### src/rtl/alu_reservation_station.sv
// ALU reservation station: collects operands from decode and the CDB, issues one ready op per cycle.
// Define ALU_RS_OLDEST_FIRST_EN for age-ordered issue; default issues the lowest-index ready entry.

package alu_rs_pkg;
    typedef struct packed {
        logic [3:0] opcode;
        logic       i_format;
    } operation_specification;
endpackage

module alu_reservation_station
    import alu_rs_pkg::*;
#(
    parameter int unsigned DATA_WIDTH = 64,
    parameter int unsigned DEPTH      = 4,
    parameter int unsigned TAG_WIDTH  = 4
) (
    input  logic                          clk,
    input  logic                          rst,
    input  logic                          flush,
    input  logic                          alloc_valid,
    output logic                          alloc_ready,
    input  operation_specification        alloc_op_spec,
    input  logic [DATA_WIDTH-1:0]         alloc_lhs,
    input  logic                          alloc_lhs_valid,
    input  logic [TAG_WIDTH-1:0]          alloc_lhs_tag,
    input  logic [DATA_WIDTH-1:0]         alloc_rhs,
    input  logic                          alloc_rhs_valid,
    input  logic [TAG_WIDTH-1:0]          alloc_rhs_tag,
    input  logic [TAG_WIDTH-1:0]          alloc_dest_tag,
    input  logic                          cdb_valid,
    input  logic [TAG_WIDTH-1:0]          cdb_tag,
    input  logic [DATA_WIDTH-1:0]         cdb_data,
    output logic                          issue_valid,
    input  logic                          issue_ready,
    output operation_specification        issue_op_spec,
    output logic [DATA_WIDTH-1:0]         issue_lhs,
    output logic [DATA_WIDTH-1:0]         issue_rhs,
    output logic [TAG_WIDTH-1:0]          issue_dest_tag,
    output logic [$clog2(DEPTH):0]        occupancy
);

    localparam int unsigned IDX_W = $clog2(DEPTH);
    localparam int unsigned OCC_W = IDX_W + 1;

    logic [DEPTH-1:0]             busy_q;
    operation_specification       op_q      [DEPTH];
    logic [DATA_WIDTH-1:0]        lhs_q     [DEPTH];
    logic [DATA_WIDTH-1:0]        rhs_q     [DEPTH];
    logic [DEPTH-1:0]             lhs_v_q;
    logic [DEPTH-1:0]             rhs_v_q;
    logic [TAG_WIDTH-1:0]         lhs_tag_q [DEPTH];
    logic [TAG_WIDTH-1:0]         rhs_tag_q [DEPTH];
    logic [TAG_WIDTH-1:0]         dest_q    [DEPTH];

    logic [DEPTH-1:0] ready;
    logic [IDX_W-1:0] issue_idx;
    logic [IDX_W-1:0] alloc_idx;
    logic             alloc_fire;
    logic             issue_fire;

    assign ready = busy_q & lhs_v_q & rhs_v_q;

    always_comb begin
        occupancy = '0;
        for (int i = 0; i < int'(DEPTH); i++) begin
            occupancy = occupancy + OCC_W'(busy_q[i]);
        end
    end

    assign alloc_ready = (occupancy < OCC_W'(DEPTH));
    assign alloc_fire  = alloc_valid && alloc_ready;
    assign issue_fire  = issue_valid && issue_ready;

    // Only registered-free slots are candidates, so the entry issuing this cycle is never reused.
    always_comb begin
        logic found;
        found     = 1'b0;
        alloc_idx = '0;
        for (int i = 0; i < int'(DEPTH); i++) begin
            if (!busy_q[i] && !found) begin
                found     = 1'b1;
                alloc_idx = IDX_W'(i);
            end
        end
    end

`ifdef ALU_RS_OLDEST_FIRST_EN
    // older_q[i][j] set means entry i was allocated before entry j.
    logic [DEPTH-1:0] older_q [DEPTH];

    always_comb begin
        logic outranked;
        issue_valid = 1'b0;
        issue_idx   = '0;
        for (int i = 0; i < int'(DEPTH); i++) begin
            outranked = 1'b0;
            for (int j = 0; j < int'(DEPTH); j++) begin
                if (j != i && ready[j] && older_q[j][i]) outranked = 1'b1;
            end
            if (ready[i] && !outranked && !issue_valid) begin
                issue_valid = 1'b1;
                issue_idx   = IDX_W'(i);
            end
        end
    end

    always_ff @(posedge clk) begin
        if (rst || flush) begin
            for (int i = 0; i < int'(DEPTH); i++) older_q[i] <= '0;
        end else if (alloc_fire) begin
            for (int j = 0; j < int'(DEPTH); j++) begin
                if (IDX_W'(j) != alloc_idx) begin
                    older_q[j][alloc_idx] <= 1'b1;
                    older_q[alloc_idx][j] <= 1'b0;
                end
            end
        end
    end
`else
    always_comb begin
        issue_valid = 1'b0;
        issue_idx   = '0;
        for (int i = 0; i < int'(DEPTH); i++) begin
            if (ready[i] && !issue_valid) begin
                issue_valid = 1'b1;
                issue_idx   = IDX_W'(i);
            end
        end
    end
`endif

    assign issue_op_spec  = op_q[issue_idx];
    assign issue_lhs      = lhs_q[issue_idx];
    assign issue_rhs      = rhs_q[issue_idx];
    assign issue_dest_tag = dest_q[issue_idx];

    always_ff @(posedge clk) begin
        if (rst || flush) begin
            busy_q  <= '0;
            lhs_v_q <= '0;
            rhs_v_q <= '0;
        end else begin
            for (int i = 0; i < int'(DEPTH); i++) begin
                if (issue_fire && issue_idx == IDX_W'(i)) busy_q[i] <= 1'b0;
                if (cdb_valid && busy_q[i] && !lhs_v_q[i] && lhs_tag_q[i] == cdb_tag) begin
                    lhs_q[i]   <= cdb_data;
                    lhs_v_q[i] <= 1'b1;
                end
                if (cdb_valid && busy_q[i] && !rhs_v_q[i] && rhs_tag_q[i] == cdb_tag) begin
                    rhs_q[i]   <= cdb_data;
                    rhs_v_q[i] <= 1'b1;
                end
                // The alloc slot is not busy, so it never collides with the wakeup above.
                if (alloc_fire && alloc_idx == IDX_W'(i)) begin
                    busy_q[i]    <= 1'b1;
                    op_q[i]      <= alloc_op_spec;
                    lhs_tag_q[i] <= alloc_lhs_tag;
                    rhs_tag_q[i] <= alloc_rhs_tag;
                    dest_q[i]    <= alloc_dest_tag;
                    if (!alloc_lhs_valid && cdb_valid && alloc_lhs_tag == cdb_tag) begin
                        lhs_q[i]   <= cdb_data;
                        lhs_v_q[i] <= 1'b1;
                    end else begin
                        lhs_q[i]   <= alloc_lhs;
                        lhs_v_q[i] <= alloc_lhs_valid;
                    end
                    if (!alloc_rhs_valid && cdb_valid && alloc_rhs_tag == cdb_tag) begin
                        rhs_q[i]   <= cdb_data;
                        rhs_v_q[i] <= 1'b1;
                    end else begin
                        rhs_q[i]   <= alloc_rhs;
                        rhs_v_q[i] <= alloc_rhs_valid;
                    end
                end
            end
        end
    end

endmodule

### config.mk
export PLATFORM = asap7
export DESIGN_NAME = alu_reservation_station
export DESIGN_NICKNAME = d
export VERILOG_FILES = /design/src/rtl/alu_reservation_station.sv
export SDC_FILE = /design/constraint.sdc
export NUM_CORES = 1
export LEC_CHECK = 0
export BUFFER_PORTS_ARGS = -buffer_cell BUFx4_ASAP7_75t_R
export CELL_PAD_IN_SITES_DETAIL_PLACEMENT = 0
export CELL_PAD_IN_SITES_GLOBAL_PLACEMENT = 2
export CORE_UTILIZATION = 45
export CORNER = BC
export CTS_BUF_LIST = BUFx4_ASAP7_75t_R BUFx8_ASAP7_75t_R
export DETAILED_ROUTE_END_ITERATION = 6
export PLACE_DENSITY_LB_ADDON = 0.05
export RECOVER_POWER = 25
export SLEW_MARGIN = 5
export SYNTH_ARGS = -nofsm -noshare
export SYNTH_HDL_FRONTEND = slang
export SYNTH_SLANG_ARGS = --single-unit
### constraint.sdc
# times in ps, capacitances in fF
create_clock -name clk -period 775 [get_ports clk]
set_input_delay 155 -clock clk [delete_from_list [all_inputs] [get_ports clk]]
set_output_delay 155 -clock clk [all_outputs]
set_load 2 [all_outputs]
# ---- Word-level counts from Yosys, hierarchy flattened
# Memory sizes are Yosys's and may differ from the RTL's.
# Index checks and enable logic that the tools add are counted.
dict set report word_totals {
  reg_bits 12
  ram_bits 580
  inputBits 221
  out_inout_bits 142
  word_cells 320
  n_memories 6
}
# memory depth width rd rd_ports_with_merged_regs wr line_no
set memory_table {}
lappend memory_table {lhs_q 4 64 1 0 4 48} ;# logic [DATA_WIDTH-1:0] lhs_q [DEPTH];
lappend memory_table {rhs_q 4 64 1 0 4 49} ;# logic [DATA_WIDTH-1:0] rhs_q [DEPTH];
lappend memory_table {op_q 4 5 1 0 1 47} ;# operation_specification op_q [DEPTH];
lappend memory_table {dest_q 4 4 1 0 1 54} ;# logic [TAG_WIDTH-1:0] dest_q [DEPTH];
lappend memory_table {lhs_tag_q 4 4 4 0 1 52} ;# logic [TAG_WIDTH-1:0] lhs_tag_q [DEPTH];
lappend memory_table {rhs_tag_q 4 4 4 0 1 53} ;# logic [TAG_WIDTH-1:0] rhs_tag_q [DEPTH];
dict set report op_classes {
  addsub 3
  n_lt_le_gt_ge 1
  eq_ne 16
  n_mux 179
  bitwise_logic 18
  reduce_logical 85
}
# cell count
set ops {}
lappend ops {{$mux W64} 16}
lappend ops {{$mux W1} 135}
lappend ops {{$eq A4 B4 Y1} 10}
lappend ops {{$logic_and A1 B1 Y1} 40}
lappend ops {{$mux W4} 9}
lappend ops {{$reduce_or A4 Y1} 9}
lappend ops {{$mux W2} 16}
lappend ops {{$reduce_bool A2 Y1} 12}
lappend ops {{$logic_not A1 Y1} 18}
lappend ops {{$or A1 B1 Y1} 16}
lappend ops {{$mux W5} 3}
lappend ops {{$reduce_or A5 Y1} 3}
lappend ops {{$and A4 B4 Y4} 2}
lappend ops {{$eq A2 B2 Y1 const B} 4}
lappend ops {{$eq A2 B1 Y1 const B} 2}
lappend ops {{$logic_not A2 Y1} 2}
lappend ops {{$add A2 B1 Y3} 1}
lappend ops {{$add A3 B1 Y3} 1}
lappend ops {{$lt A3 B3 Y1 const B} 1}
lappend ops {{$add A1 B1 Y2} 1}
lappend ops {{$logic_or A1 B1 Y1} 1}

# ---- Depth between registers and ports, before layout
# Gate-level depths: netlist of run 1.
dict set report logic_depth {
  word_depth 18
  ltp_mapped 8
  mapped_depth_nobuf 6
}

# ---- Least setup slack after synthesis of run 1
# No wires, ideal clock.
dict set report synth_path {
  kind {reg2out}
  start {register busy_q[1]}
  end {output port issue_rhs[16]}
  t_arrival_ps 205.9
  required_ps 620.0
  path_slack_ps 414.1
  path_stages_with_launch 8
  path_buffers 2
  path_cell_list {DFFHQNx1 > OA33x2 > AND3x1 > OR2x2 > NOR2x1 > BUFx3 > BUFx3 > AOI221x1}
}
dict set report synth_via {
  elab_chain_len 11
  elab_cells_between_ends 13
  cone_classes {5 x mux; 2 x bitwise; 5 x reduce/logical; 1 x memory}
}
# item line_no
set synth_rtl {}
lappend synth_rtl {{from (decl)} 46} ;# logic [DEPTH-1:0] busy_q;
lappend synth_rtl {{from (signal assigned)} 140} ;# busy_q <= '0;
lappend synth_rtl {{from (signal, indexed assignment)} 145} ;# if (issue_fire && issue_idx == IDX_W'(i)) busy_q[i] <= 1'b0;
lappend synth_rtl {{from (signal, indexed assignment)} 156} ;# busy_q[i] <= 1'b1;
lappend synth_rtl {{$and A4 B4 Y4 (*) (2 in a row)} 62} ;# assign ready = busy_q & lhs_v_q & rhs_v_q;
lappend synth_rtl {{$logic_and A1 B1 Y1 (*)} 125} ;# if (ready[i] && !issue_valid) begin
lappend synth_rtl {{$mux W1} 125}
lappend synth_rtl {{$logic_not A1 Y1} 125}
lappend synth_rtl {{$logic_and A1 B1 Y1} 125}
lappend synth_rtl {{$mux W1} 125}
lappend synth_rtl {{$logic_not A1 Y1} 125}
lappend synth_rtl {{$logic_and A1 B1 Y1} 125}
lappend synth_rtl {{$mux W2 (*)} 125}
lappend synth_rtl {{$mem_v2 Z4 W64 (*)} n/a}
lappend synth_rtl {{to (decl)} 38} ;# output logic [DATA_WIDTH-1:0] issue_rhs,
# Mark *: on every way between the ends. The rest lies on a longest branch, timed or not.

# ---- Worst setup path in the final report of run 1
dict set report layout_path {
  start {register busy_q[0]}
  end {output port issue_lhs[21]}
}
dict set report layout_via {
  elab_chain_len 13
  elab_cells_between_ends 15
  cone_classes {6 x mux; 2 x bitwise; 6 x reduce/logical; 1 x memory}
}
# item line_no
set layout_rtl {}
lappend layout_rtl {{$and A4 B4 Y4 (*) (2 in a row)} 62}
lappend layout_rtl {{$mux W1 (*)} 125}
lappend layout_rtl {{$logic_not A1 Y1} 125}
lappend layout_rtl {{$logic_and A1 B1 Y1} 125}
lappend layout_rtl {{$mux W1} 125}
lappend layout_rtl {{$logic_not A1 Y1} 125}
lappend layout_rtl {{$logic_and A1 B1 Y1} 125}
lappend layout_rtl {{$mux W1} 125}
lappend layout_rtl {{$logic_not A1 Y1} 125}
lappend layout_rtl {{$logic_and A1 B1 Y1} 125}
lappend layout_rtl {{$mux W2 (*)} 125}
lappend layout_rtl {{$mem_v2 Z4 W64 (*)} n/a}
lappend layout_rtl {{to (decl)} 37} ;# output logic [DATA_WIDTH-1:0] issue_lhs,
# Marked as above.

==> results of run 1 <==
==> metrics by stage <==
step | hold slack, ps | instances
2_1_floorplan | 35.46 | 4490
3_3_place_gp | 36.19 | 4712
3_5_place_dp | 36.43 | 4712
4_1_cts | 36.79 | 4842
5_1_grt | 37.42 | 4843
6_report | 36.74 | 4843
==> cell usage after synthesis, drive strengths merged <==
cell | instances | area, sq um
INV | 471 | 20.62
AO32 | 2 | 0.2333
OA21 | 515 | 52.56
AOI22 | 66 | 9.623
OR2 | 6 | 0.5249
AND2 | 281 | 24.70
NOR2 | 77 | 6.736
AOI21 | 3 | 0.3499
OA31 | 448 | 97.98
OR3 | 12 | 1.064
OA211 | 8 | 0.9331
AO21 | 661 | 57.84
AND3 | 460 | 40.24
AND4 | 10 | 1.035
AO221 | 1 | 0.1458
OR5 | 2 | 0.2333
DFFHQN | 592 | 172.6
OA33 | 1 | 0.1458
AO22 | 2 | 0.2770
XNOR2 | 7 | 1.137
AO211 | 2 | 0.4666
BUF | 541 | 43.29
OA22 | 1 | 0.1458
XOR2 | 26 | 4.214
FA | 1 | 0.2041
OAI21 | 66 | 7.698
OA222 | 1 | 0.1750
AOI221 | 137 | 27.96
NOR3 | 3 | 0.6124
NAND2 | 82 | 7.465
AND5 | 1 | 0.1166
AO222 | 1 | 0.1750
OR4 | 3 | 0.3062
==> layout by cell type, fill, tap and decap left out, types with 4 or more instances in the layout <==
cell        n
BUFx8      99
BUFx4     389
NAND2x1    74
XNOR2x2     6
AOI22x1    66
OA211x2     8
AOI221x1  137
OR3x1      11
NOR2x1     75
AND4x1     10
AND3x1    460
OA21x2    515
OR2x2       4
INVx1     470
AO21x1    656
AO21x2      5
BUFx3      39
BUFx6f     21
NAND2x2     8
AND2x2    281
BUFx2      12
DFFHQNx1  592
XOR2x2     23
OA31x2    448
OAI21x1    66
==> per-layer routing <==
layer,vias up,share of wire,GRT usage
M7,-,0,0
M6,0,0,0
M5,6,0.028,0.03044
M4,362,0.093,0.04153
M3,2463,0.48,0.3026
M2,24990,0.40,0.3431
M1,15690,-,-
==> final timing paths <==
kind	from	to	slack, ps	cells after the start
setup / recovery	busy_q[0]$_SDFFE_PP0P_	issue_lhs[21]	123	7
setup reg to reg	busy_q[0]$_SDFFE_PP0P_	lhs_q[3][62]$_DFFE_PP_	244	7
hold reg to reg	rhs_q[2][54]$_DFFE_PP_	rhs_q[2][54]$_DFFE_PP_	37	1
hold / removal	rhs_q[2][54]$_DFFE_PP_	rhs_q[2][54]$_DFFE_PP_	37	1
==> cell type report <==
cell class | instances | area (sq um) | share of cell area
clock buffers | 128 | 20.28 | 0.03307
multi-input cells | 2886 | 345.5 | 0.5634
flip-flops and latches | 592 | 172.6 | 0.2815
well taps | 331 | 9.652 | 0.01574
repair buffers | 433 | 44.41 | 0.07242
inverters | 471 | 20.62 | 0.03362
clock inverters | 2 | 0.1166 | 0.0001902
==> worst max-delay path, stage by stage (launching register included) <==
cell	delay, ps
DFFHQNx1	66
OA33x2	41
AND3x1	23
OR2x4	50
NOR2x2	86
BUFx3	62
AOI221x1	18
BUFx4	27
==> cell families after synthesis <==
| logic type | after synthesis | share of synthesized area |
|---|---|---|
| buf+inv | 1012 | 0.1098 |
| xor+xnor | 33 | 0.009197 |
| simple gates | 937 | 0.1427 |
| fa+ha+maj | 1 | 0.0003508 |
| compound gates | 1915 | 0.4412 |
| flops | 592 | 0.2967 |
==> where the power goes <==
group,internal [mW],switching (mW),leakage (nW),total [mW]
sequential,1.40,0.0932,89.5,1.50
clock,0.661,0.454,17.3,1.11
combinational,0.587,0.403,268,0.991
total,2.65,0.950,375,3.60
==> sequential cells by signal, indices dropped and copies added, names as in the netlist <==
| signal | count |
|---|---|
| busy_q | 4 |
| dest_q | 16 |
| lhs_q | 256 |
| lhs_tag_q | 16 |
| lhs_v_q | 4 |
| op_q | 20 |
| rhs_q | 256 |
| rhs_tag_q | 16 |
| rhs_v_q | 4 |
==> impl_metrics.toml, run 1 <==
[timing]
tns_ps = 0
final.period_utilization = 0.8416
setup_slack_ps = 122.8
hold_violations = 0
max_freq_mhz = 1533
worst_pin_slew_ps = 425.2
finalSetupViolCount = 0
min_period_ps = 652.2
rsz0062_at_grt = "false"
slew_viol_final = 364
relSlewSlack = -0.3288
skew_ps = 6.678

[layout]
area_growth_pct = 5.393
stdcell_area_sq_um = 613.2
final_core_util = 0.4791
nFillCells = 6593
num_antenna_cells = 0
drive_above_1_share = 0.4158
nets = 4684

[power_and_ir_drop]
pwr_density_cell_mw_per_mm2 = 5875
ir_drop_mv = 1.590
total_power_mw = 3.602
p_leak_nw = 374.9

[drt]
vias_per_cell = 8.983
m4_length_mm = 1.727
wl_per_cell_um = 3.817
drt_iter0_markers = 702
antenna_left = 0
m3WireLength_mm = 8.928
via_count = 43510
wl_m2_mm = 7.307
dr.pass1.iters = 4
drcViolationCount = 0
drt-total-wl_mm = 18.49

[cts]
clk_latency_ps = 74
postCtsSetupBuffers = 0
cts_hold_buf = 0
h-tree-depth = 3
post_cts_resized = 0
cts.clk_slew.worst_paths_ps = 12
cts.sinks = 592
cts_root_buf = "BUFx8"
clockBufferDepth = 3
numCtsBuffers = 78
cts_tree = "built"

[placement]
place.gp.congestion = 0.5835
io_buffers = 362
pre_cts_slack_ps = 211.4
dp_hpwl_mm = 10.96
placed_area_sq_um = 593.3

[critical_path]
startpoint_type = "flop"
required_ps = 620
critPathKind = "reg -> out"
worstPathArrival_ps = 497
crit_path_end_kind = "primary output"
worstPathMaxFanout = 55

[worst_hold_path]
hold_path_class = "reg -> reg"

[global_route]
grt_first_pass_wirelength_mm = 25.64
grt_util_all_layers = 0.1476
grt.overflow.total = 0
grt_max_degree = 146
grt_pass1_vias = 38220

[logic_synthesis]
yosys_warnings = 1
avgSynthCellArea_sq_um = 0.1296
ys_types = 46
ys_seq_area_frac = 0.2967
ys_seq_elements = 592
syn_inst = 4490
synthesis.area_sq_um = 581.8
syn_nets = 4712

[outcome]
outcome = "complete, but fails checks"
violations = "capacitance limit, slew limit"

[flow_run]
drv_cap = 6

[floorplanning]
dieArea_sq_mm = 0.001441
fp.dieW_um = 37.96
rows = 132
start_util = 0.4546
core_sq_mm = 0.001280
die_h_um = 37.96
io_pins = 363
Power figures use the tool's default switching activity.
==> run 2, diff against run 1 <==
--- a/config.mk
+++ b/config.mk
@@ -8,7 +8,7 @@
 export BUFFER_PORTS_ARGS = -buffer_cell BUFx4_ASAP7_75t_R
 export CELL_PAD_IN_SITES_DETAIL_PLACEMENT = 0
 export CELL_PAD_IN_SITES_GLOBAL_PLACEMENT = 2
-export CORE_UTILIZATION = 45
+export CORE_UTILIZATION = 41
 export CORNER = BC
 export CTS_BUF_LIST = BUFx4_ASAP7_75t_R BUFx8_ASAP7_75t_R
 export DETAILED_ROUTE_END_ITERATION = 6
==> constraint.sdc (replaced) <==
# times in ps, capacitances in fF
create_clock -name clk -period 680 [get_ports clk]
set_input_delay 136 -clock clk [delete_from_list [all_inputs] [get_ports clk]]
set_output_delay 136 -clock clk [all_outputs]
set_load 2 [all_outputs]
==> run 2 against run 1 <==
  * The flow still finishes with violations (capacitance limit, slew limit)
  * Critical path depth stayed put
  * Critical path type unchanged
  * Combinational power is 14% higher
  * Global-route usage is 1.2 points lower
  * Sequential share of layout area is 0.086 points lower
  * Via count hardly changed
  * Total power is 12% higher
  * Sequential power is 14% higher
  * Die area is 9.2% higher
  * Final cell count is 0.87% higher
  * Largest cell class unchanged
  * Clock-buffer cell count is 19 lower
  * Critical endpoint is now issue_rhs[40]
==> impl_metrics.toml, run 2 (synthesized netlist as in run 1, its figures left out) <==
[outcome]
outcome = "complete, but fails checks"
violations = "capacitance limit, slew limit"

[critical_path]
worstPathMaxFanout = 30
rr_worst_depth = 7
max_stage_delay_ps = 84
worstPathArrival_ps = 451
crit_chain = "OA33x2 > AND3x1 > OR2x4 > NOR2x2 > BUFx3 > AOI221x1 > BUFx4"
crit_cells = 7
critPathKind = "reg -> out"
required_ps = 544
startpoint_type = "flop"
crit_family = "simple AND/OR/NAND/NOR gates"
startpoint = "busy_q[1]$_SDFFE_PP0P_"
critical-path-slowest-cell = "NOR2x2"
r2r_start = "busy_q[0]$_SDFFE_PP0P_"
crit_path_end_kind = "primary output"
critPathBufInv = 2

[global_route]
use_m2 = 0.3273
m3_usage = 0.2784
top_usage_layer = "M2"
grt.m4_usage = 0.03053
grt_pass1_vias = 38940
grt_max_degree = 129
grt.overflow.total = 0
grt_util_all_layers = 0.1357
grt_first_pass_wirelength_mm = 25.92

[timing]
tns_ps = 0
worst_pin_slew_ps = 393.3
relSlewSlack = -0.2291
skew_ps = 5.317
finalSetupViolCount = 0
hold_violations = 0
final.period_utilization = 0.8628
max_freq_mhz = 1704
rsz0062_at_grt = "false"
min_period_ps = 586.7
slew_viol_final = 170

[floorplanning]
core_sq_mm = 0.001413
start_util = 0.4119
dieArea_sq_mm = 0.001574
rows = 139
fp.dieW_um = 39.67
die_h_um = 39.67
io_pins = 363

[cts]
cts_root_buf = "BUFx8"
cts.sinks = 592
postCtsSetupBuffers = 0
h-tree-depth = 3
cts.clk_slew.worst_paths_ps = 12
clockBufferDepth = 3
cts_tree = "built"
post_cts_resized = 0
numCtsBuffers = 77
cts_hold_buf = 0
clk_latency_ps = 74

[power_and_ir_drop]
switching_share = 0.2702
total_power_mw = 4.028
pwr_density_cell_mw_per_mm2 = 6548
clockPowerShare = 0.296
p_leak_nw = 377.7
ir_drop_mv = 2.090
p_comb_frac = 0.280
p_int_mw = 2.939
seq_power_share = 0.424
power.switching_mw = 1.088

[placement]
place.gp.congestion = 0.5807
dp_hpwl_mm = 11.31
io_buffers = 362
dp.cells = 4766

[drt]
m3WireLength_mm = 8.963
wl_m2_mm = 7.737
vias_per_cell = 8.898
m4_length_mm = 1.315
drcViolationCount = 0
drt-total-wl_mm = 18.46
antenna_left = 0
wl_per_cell_um = 3.779
dr.pass1.iters = 4
via_count = 43470
drt_iter0_markers = 694

[layout]
area_growth_pct = 5.716
drive_above_1_share = 0.4186
final_common_cell = "AO21x1"
reg_top3 = "lhs_q x256, rhs_q x256, op_q x20"
nets = 4720
num_antenna_cells = 0
most-common-layout-cells = "656 x AO21x1, 592 x DFFHQNx1, 515 x OA21x2"
fin_cells = 4885

[worst_hold_path]
worst_hold_path.num_cells = 1
hold_path_class = "reg -> reg"
holdCritStartpoint = "rhs_q[2][32]$_DFFE_PP_"

[flow_run]
drv_cap = 2
==> run 2: cell count changes in the layout (fill, tap and decap cells not counted), sizes merged <==
cell / change
BUF: +18
INV: +7
==> run 2: path summary, 6_finish.rpt <==
path	slack [ps]	end
worst max-delay path	93	issue_rhs[40]
worst min-delay path	37	rhs_q[2][32]$_DFFE_PP_
worst max register to register	214	lhs_q[3][20]$_DFFE_PP_
worst min register to register	37	rhs_q[2][32]$_DFFE_PP_
==> run 2: power groups by stage <==
stage                     combinational (mW)  sequential [mW]  clock [mW]
after global placement                  1.13             1.75           0
after global routing                    1.17             1.72        1.25
after detailed placement                1.13             1.75           0
after CTS                               1.13             1.71        1.20
after floorplan                        0.866             1.73           0
final                                   1.13             1.71        1.19
==> run 2: per-stage QoR <==
| stage | hold slack [ps] | setup WS (ps) | instance area, sq um | utilization |
|---|---|---|---|---|
| 6_report | 36.66 | 93.31 | 615.1 | 0.4354 |
| 5_1_grt | 37.33 | 76.75 | 615.1 | 0.4354 |
| 4_1_cts | 36.80 | 88.38 | 616.4 | 0.4364 |
| 3_5_place_dp | 36.44 | 176.4 | 598.0 | 0.4233 |
| 3_3_place_gp | 36.15 | 179.6 | 598.0 | 0.4233 |
| 2_1_floorplan | 35.46 | 338.1 | 581.8 | - |
==> run 2: layout make-up <==
type,count,area [sq um]
clock inverter,9,0.7290
fill,7024,797.5
inverter,471,20.62
multi-input combinational,2886,345.4
clock buffer,109,17.76
tap,348,10.15
sequential,592,172.6
timing repair buffer,470,47.81
==> run 2: worst register-to-register path, delay by kind of cell, from the launching register on <==
| kind | cells | stage delay, ps |
|---|---|---|
| AND/OR/NAND/NOR | 3 | 160 |
| AO/OA/AOI/OAI | 2 | 97 |
| adder cells (fa/ha/maj) | 1 | 81 |
| flip-flops | 1 | 65 |
| buffers and inverters | 1 | 55 |
==> run 2: metal layers <==
metal / vias to the layer above / part of all wire
M1: 15750 / -
M2: 25200 / 0.42
M3: 2172 / 0.49
M4: 355 / 0.071
M5: 0 / 0.024
M6: 0 / 0
M7: - / 0
==> run 3, diff against run 2 <==
--- a/config.mk
+++ b/config.mk
@@ -8,7 +8,7 @@
 export BUFFER_PORTS_ARGS = -buffer_cell BUFx4_ASAP7_75t_R
 export CELL_PAD_IN_SITES_DETAIL_PLACEMENT = 0
 export CELL_PAD_IN_SITES_GLOBAL_PLACEMENT = 2
-export CORE_UTILIZATION = 41
+export CORE_UTILIZATION = 40
 export CORNER = BC
 export CTS_BUF_LIST = BUFx4_ASAP7_75t_R BUFx8_ASAP7_75t_R
 export DETAILED_ROUTE_END_ITERATION = 6
==> run 3 against run 2 <==
  * The run still ends with capacitance limit, slew limit unresolved
  * Maximum frequency decreased by 3.0%
  * Die area increased by 2.4%
  * Wire length increased by 3.3%
  * Sequential power about the same
  * First-iteration DRC count increased by 11%
  * Design area increased by 0.48%
  * Final cell count increased by 0.55%
  * Worst setup slack got worse by 18 ps
  * Total power increased by 2.7%
  * Worst hold slack improved by 0.19 ps
  * Clock power increased by 9%
  * Critical path type unchanged
  * Critical endpoint is now issue_rhs[25]
  * Largest cell class unchanged
==> impl_metrics.toml, run 3 (synthesized netlist as in run 1, its figures left out) <==
[global_route]
grt_first_pass_wirelength_mm = 26.46
grt.overflow.total = 0
grt_max_degree = 147
top_usage_layer = "M2"
grt_util_all_layers = 0.1359
use_m2 = 0.3228
grt_pass1_vias = 38740
grt.m4_usage = 0.02948
m3_usage = 0.2812

[critical_path]
crit_path_end_kind = "primary output"
max_stage_delay_ps = 85
required_ps = 544
r2r_start = "busy_q[0]$_SDFFE_PP0P_"
worstPathMaxFanout = 42
crit_family = "simple AND/OR/NAND/NOR gates"
worstPathArrival_ps = 469
startpoint_type = "flop"
critPathKind = "reg -> out"
critPathBufInv = 2
crit_path_end = "issue_rhs[25]"
reg2reg_setup_slack_ps = 201
r2r-end = "rhs_q[3][52]$_DFFE_PP_"
critical-path-slowest-cell = "NOR2x2"
crit_cells = 7
crit_chain = "OA33x2 > AND3x1 > OR2x4 > NOR2x2 > BUFx3 > AOI221x1 > BUFx4"
startpoint = "busy_q[0]$_SDFFE_PP0P_"
rr_worst_depth = 7

[cts]
postCtsSetupBuffers = 0
clockBufferDepth = 3
numCtsBuffers = 78
clk_latency_ps = 74
cts_root_buf = "BUFx8"
cts.clk_slew.worst_paths_ps = 11
post_cts_resized = 0
h-tree-depth = 3
cts.sinks = 592
cts_hold_buf = 0
cts_tree = "built"

[timing]
final.period_utilization = 0.8891
rsz0062_at_grt = "false"
relSlewSlack = -0.1888
skew_ps = 5.316
max_freq_mhz = 1654
hold_violations = 0
finalSetupViolCount = 0
slew_viol_final = 197
tns_ps = 0
worst_pin_slew_ps = 380.4
min_period_ps = 604.6
holdWs_ps = 36.85

[layout]
most-common-layout-cells = "656 x AO21x1, 592 x DFFHQNx1, 515 x OA21x2"
reg_top3 = "lhs_q x256, rhs_q x256, op_q x20"
area_growth_pct = 6.222
num_antenna_cells = 0
nets = 4726
nFillCells = 7174
drive_above_1_share = 0.4218
final_common_cell = "AO21x1"

[drt]
drcViolationCount = 0
drt-total-wl_mm = 19.07
antenna_left = 0
via_count = 43820
vias_per_cell = 8.921
wl_per_cell_um = 3.881
dr.pass1.iters = 5
drt_iter0_markers = 768

[floorplanning]
fp.dieW_um = 40.14
io_pins = 363
die_h_um = 40.14
dieArea_sq_mm = 0.001611
start_util = 0.4043
rows = 140
core_sq_mm = 0.001439

[placement]
dp_hpwl_mm = 11.75
place.gp.congestion = 0.5659
io_buffers = 362

[worst_hold_path]
hold_path_class = "reg -> reg"

[power_and_ir_drop]
p_leak_nw = 380.2
ir_drop_mv = 2.558
pwr_density_cell_mw_per_mm2 = 6693

[outcome]
outcome = "complete, but fails checks"
violations = "capacitance limit, slew limit"

[flow_run]
drv_cap = 2
## run 3: cell types whose count changed in the layout (fill, tap and decap cells not counted), moves of 3 or more
cell / change
BUFx2: +4
BUFx3: +5
BUFx4: +8
BUFx8: +10
INVx3: +3
INVx4: -4
## run 3: per-stage QoR
step / util / cells / cell area (sq um) / setup WS (ps) / total power, mW
after detailed placement: 0.4156 / 4774 / 598.1 / 152.0 / 2.877
after global routing: 0.4295 / 4912 / 618.0 / 49.80 / 4.247
after global placement: 0.4156 / 4774 / 598.1 / 151.9 / 2.879
after floorplan: - / 4490 / 581.8 / 338.1 / 2.596
after CTS: 0.4302 / 4911 / 619.1 / 64.12 / 4.150
final: 0.4295 / 4912 / 618.0 / 75.41 / 4.136
## run 3: layout make-up
cell class                 instances  area (sq um)  area share
timing repair buffer             475         48.04     0.07773
clock inverter                     8        0.5395   0.0008729
sequential                       592         172.6      0.2793
tap                              351         10.24     0.01656
multi-input combinational       2886         345.4      0.5589
clock buffer                     129         20.53     0.03322
inverter                         471         20.62     0.03336
## run 3: worst min path at each step
stage | startpoint | depth (start not counted) | slack [ps] | to
detailed placement | rhs_q[2][58]$_DFFE_PP_ | 1 | 36 | rhs_q[2][58]$_DFFE_PP_
finish | rhs_q[2][33]$_DFFE_PP_ | 1 | 37 | rhs_q[2][33]$_DFFE_PP_
global placement | rhs_q[2][59]$_DFFE_PP_ | 1 | 36 | rhs_q[2][59]$_DFFE_PP_
floorplan | rhs_q[2][0]$_DFFE_PP_ | 1 | 35 | rhs_q[2][0]$_DFFE_PP_
global route | rhs_q[2][21]$_DFFE_PP_ | 1 | 37 | rhs_q[2][21]$_DFFE_PP_
CTS | rhs_q[2][21]$_DFFE_PP_ | 1 | 37 | rhs_q[2][21]$_DFFE_PP_
## run 3: per-layer routing
metal | up-vias | wire (um)
M1 | 15770 | -
M2 | 25500 | 7891
M3 | 2189 | 9289
M4 | 356 | 1380
M5 | 2 | 490
M6 | 2 | 0
M7 | - | 13
## run 3: worst reg2reg max path: stages, from the launching register on
cell	delay [ps]
DFFHQNx1	66
FAx1	88
NOR2x1	15
AND4x1	38
AND2x2	137
BUFx6f	61
AND3x1	44
OA31x2	19
## run 3: power breakdown
| part | total (mW) | switching [mW] | internal (mW) |
|---|---|---|---|
| clock | 1.30 | 0.531 | 0.767 |
| combinational | 1.12 | 0.454 | 0.669 |
| sequential | 1.71 | 0.115 | 1.60 |
| total | 4.14 | 1.10 | 3.04 |
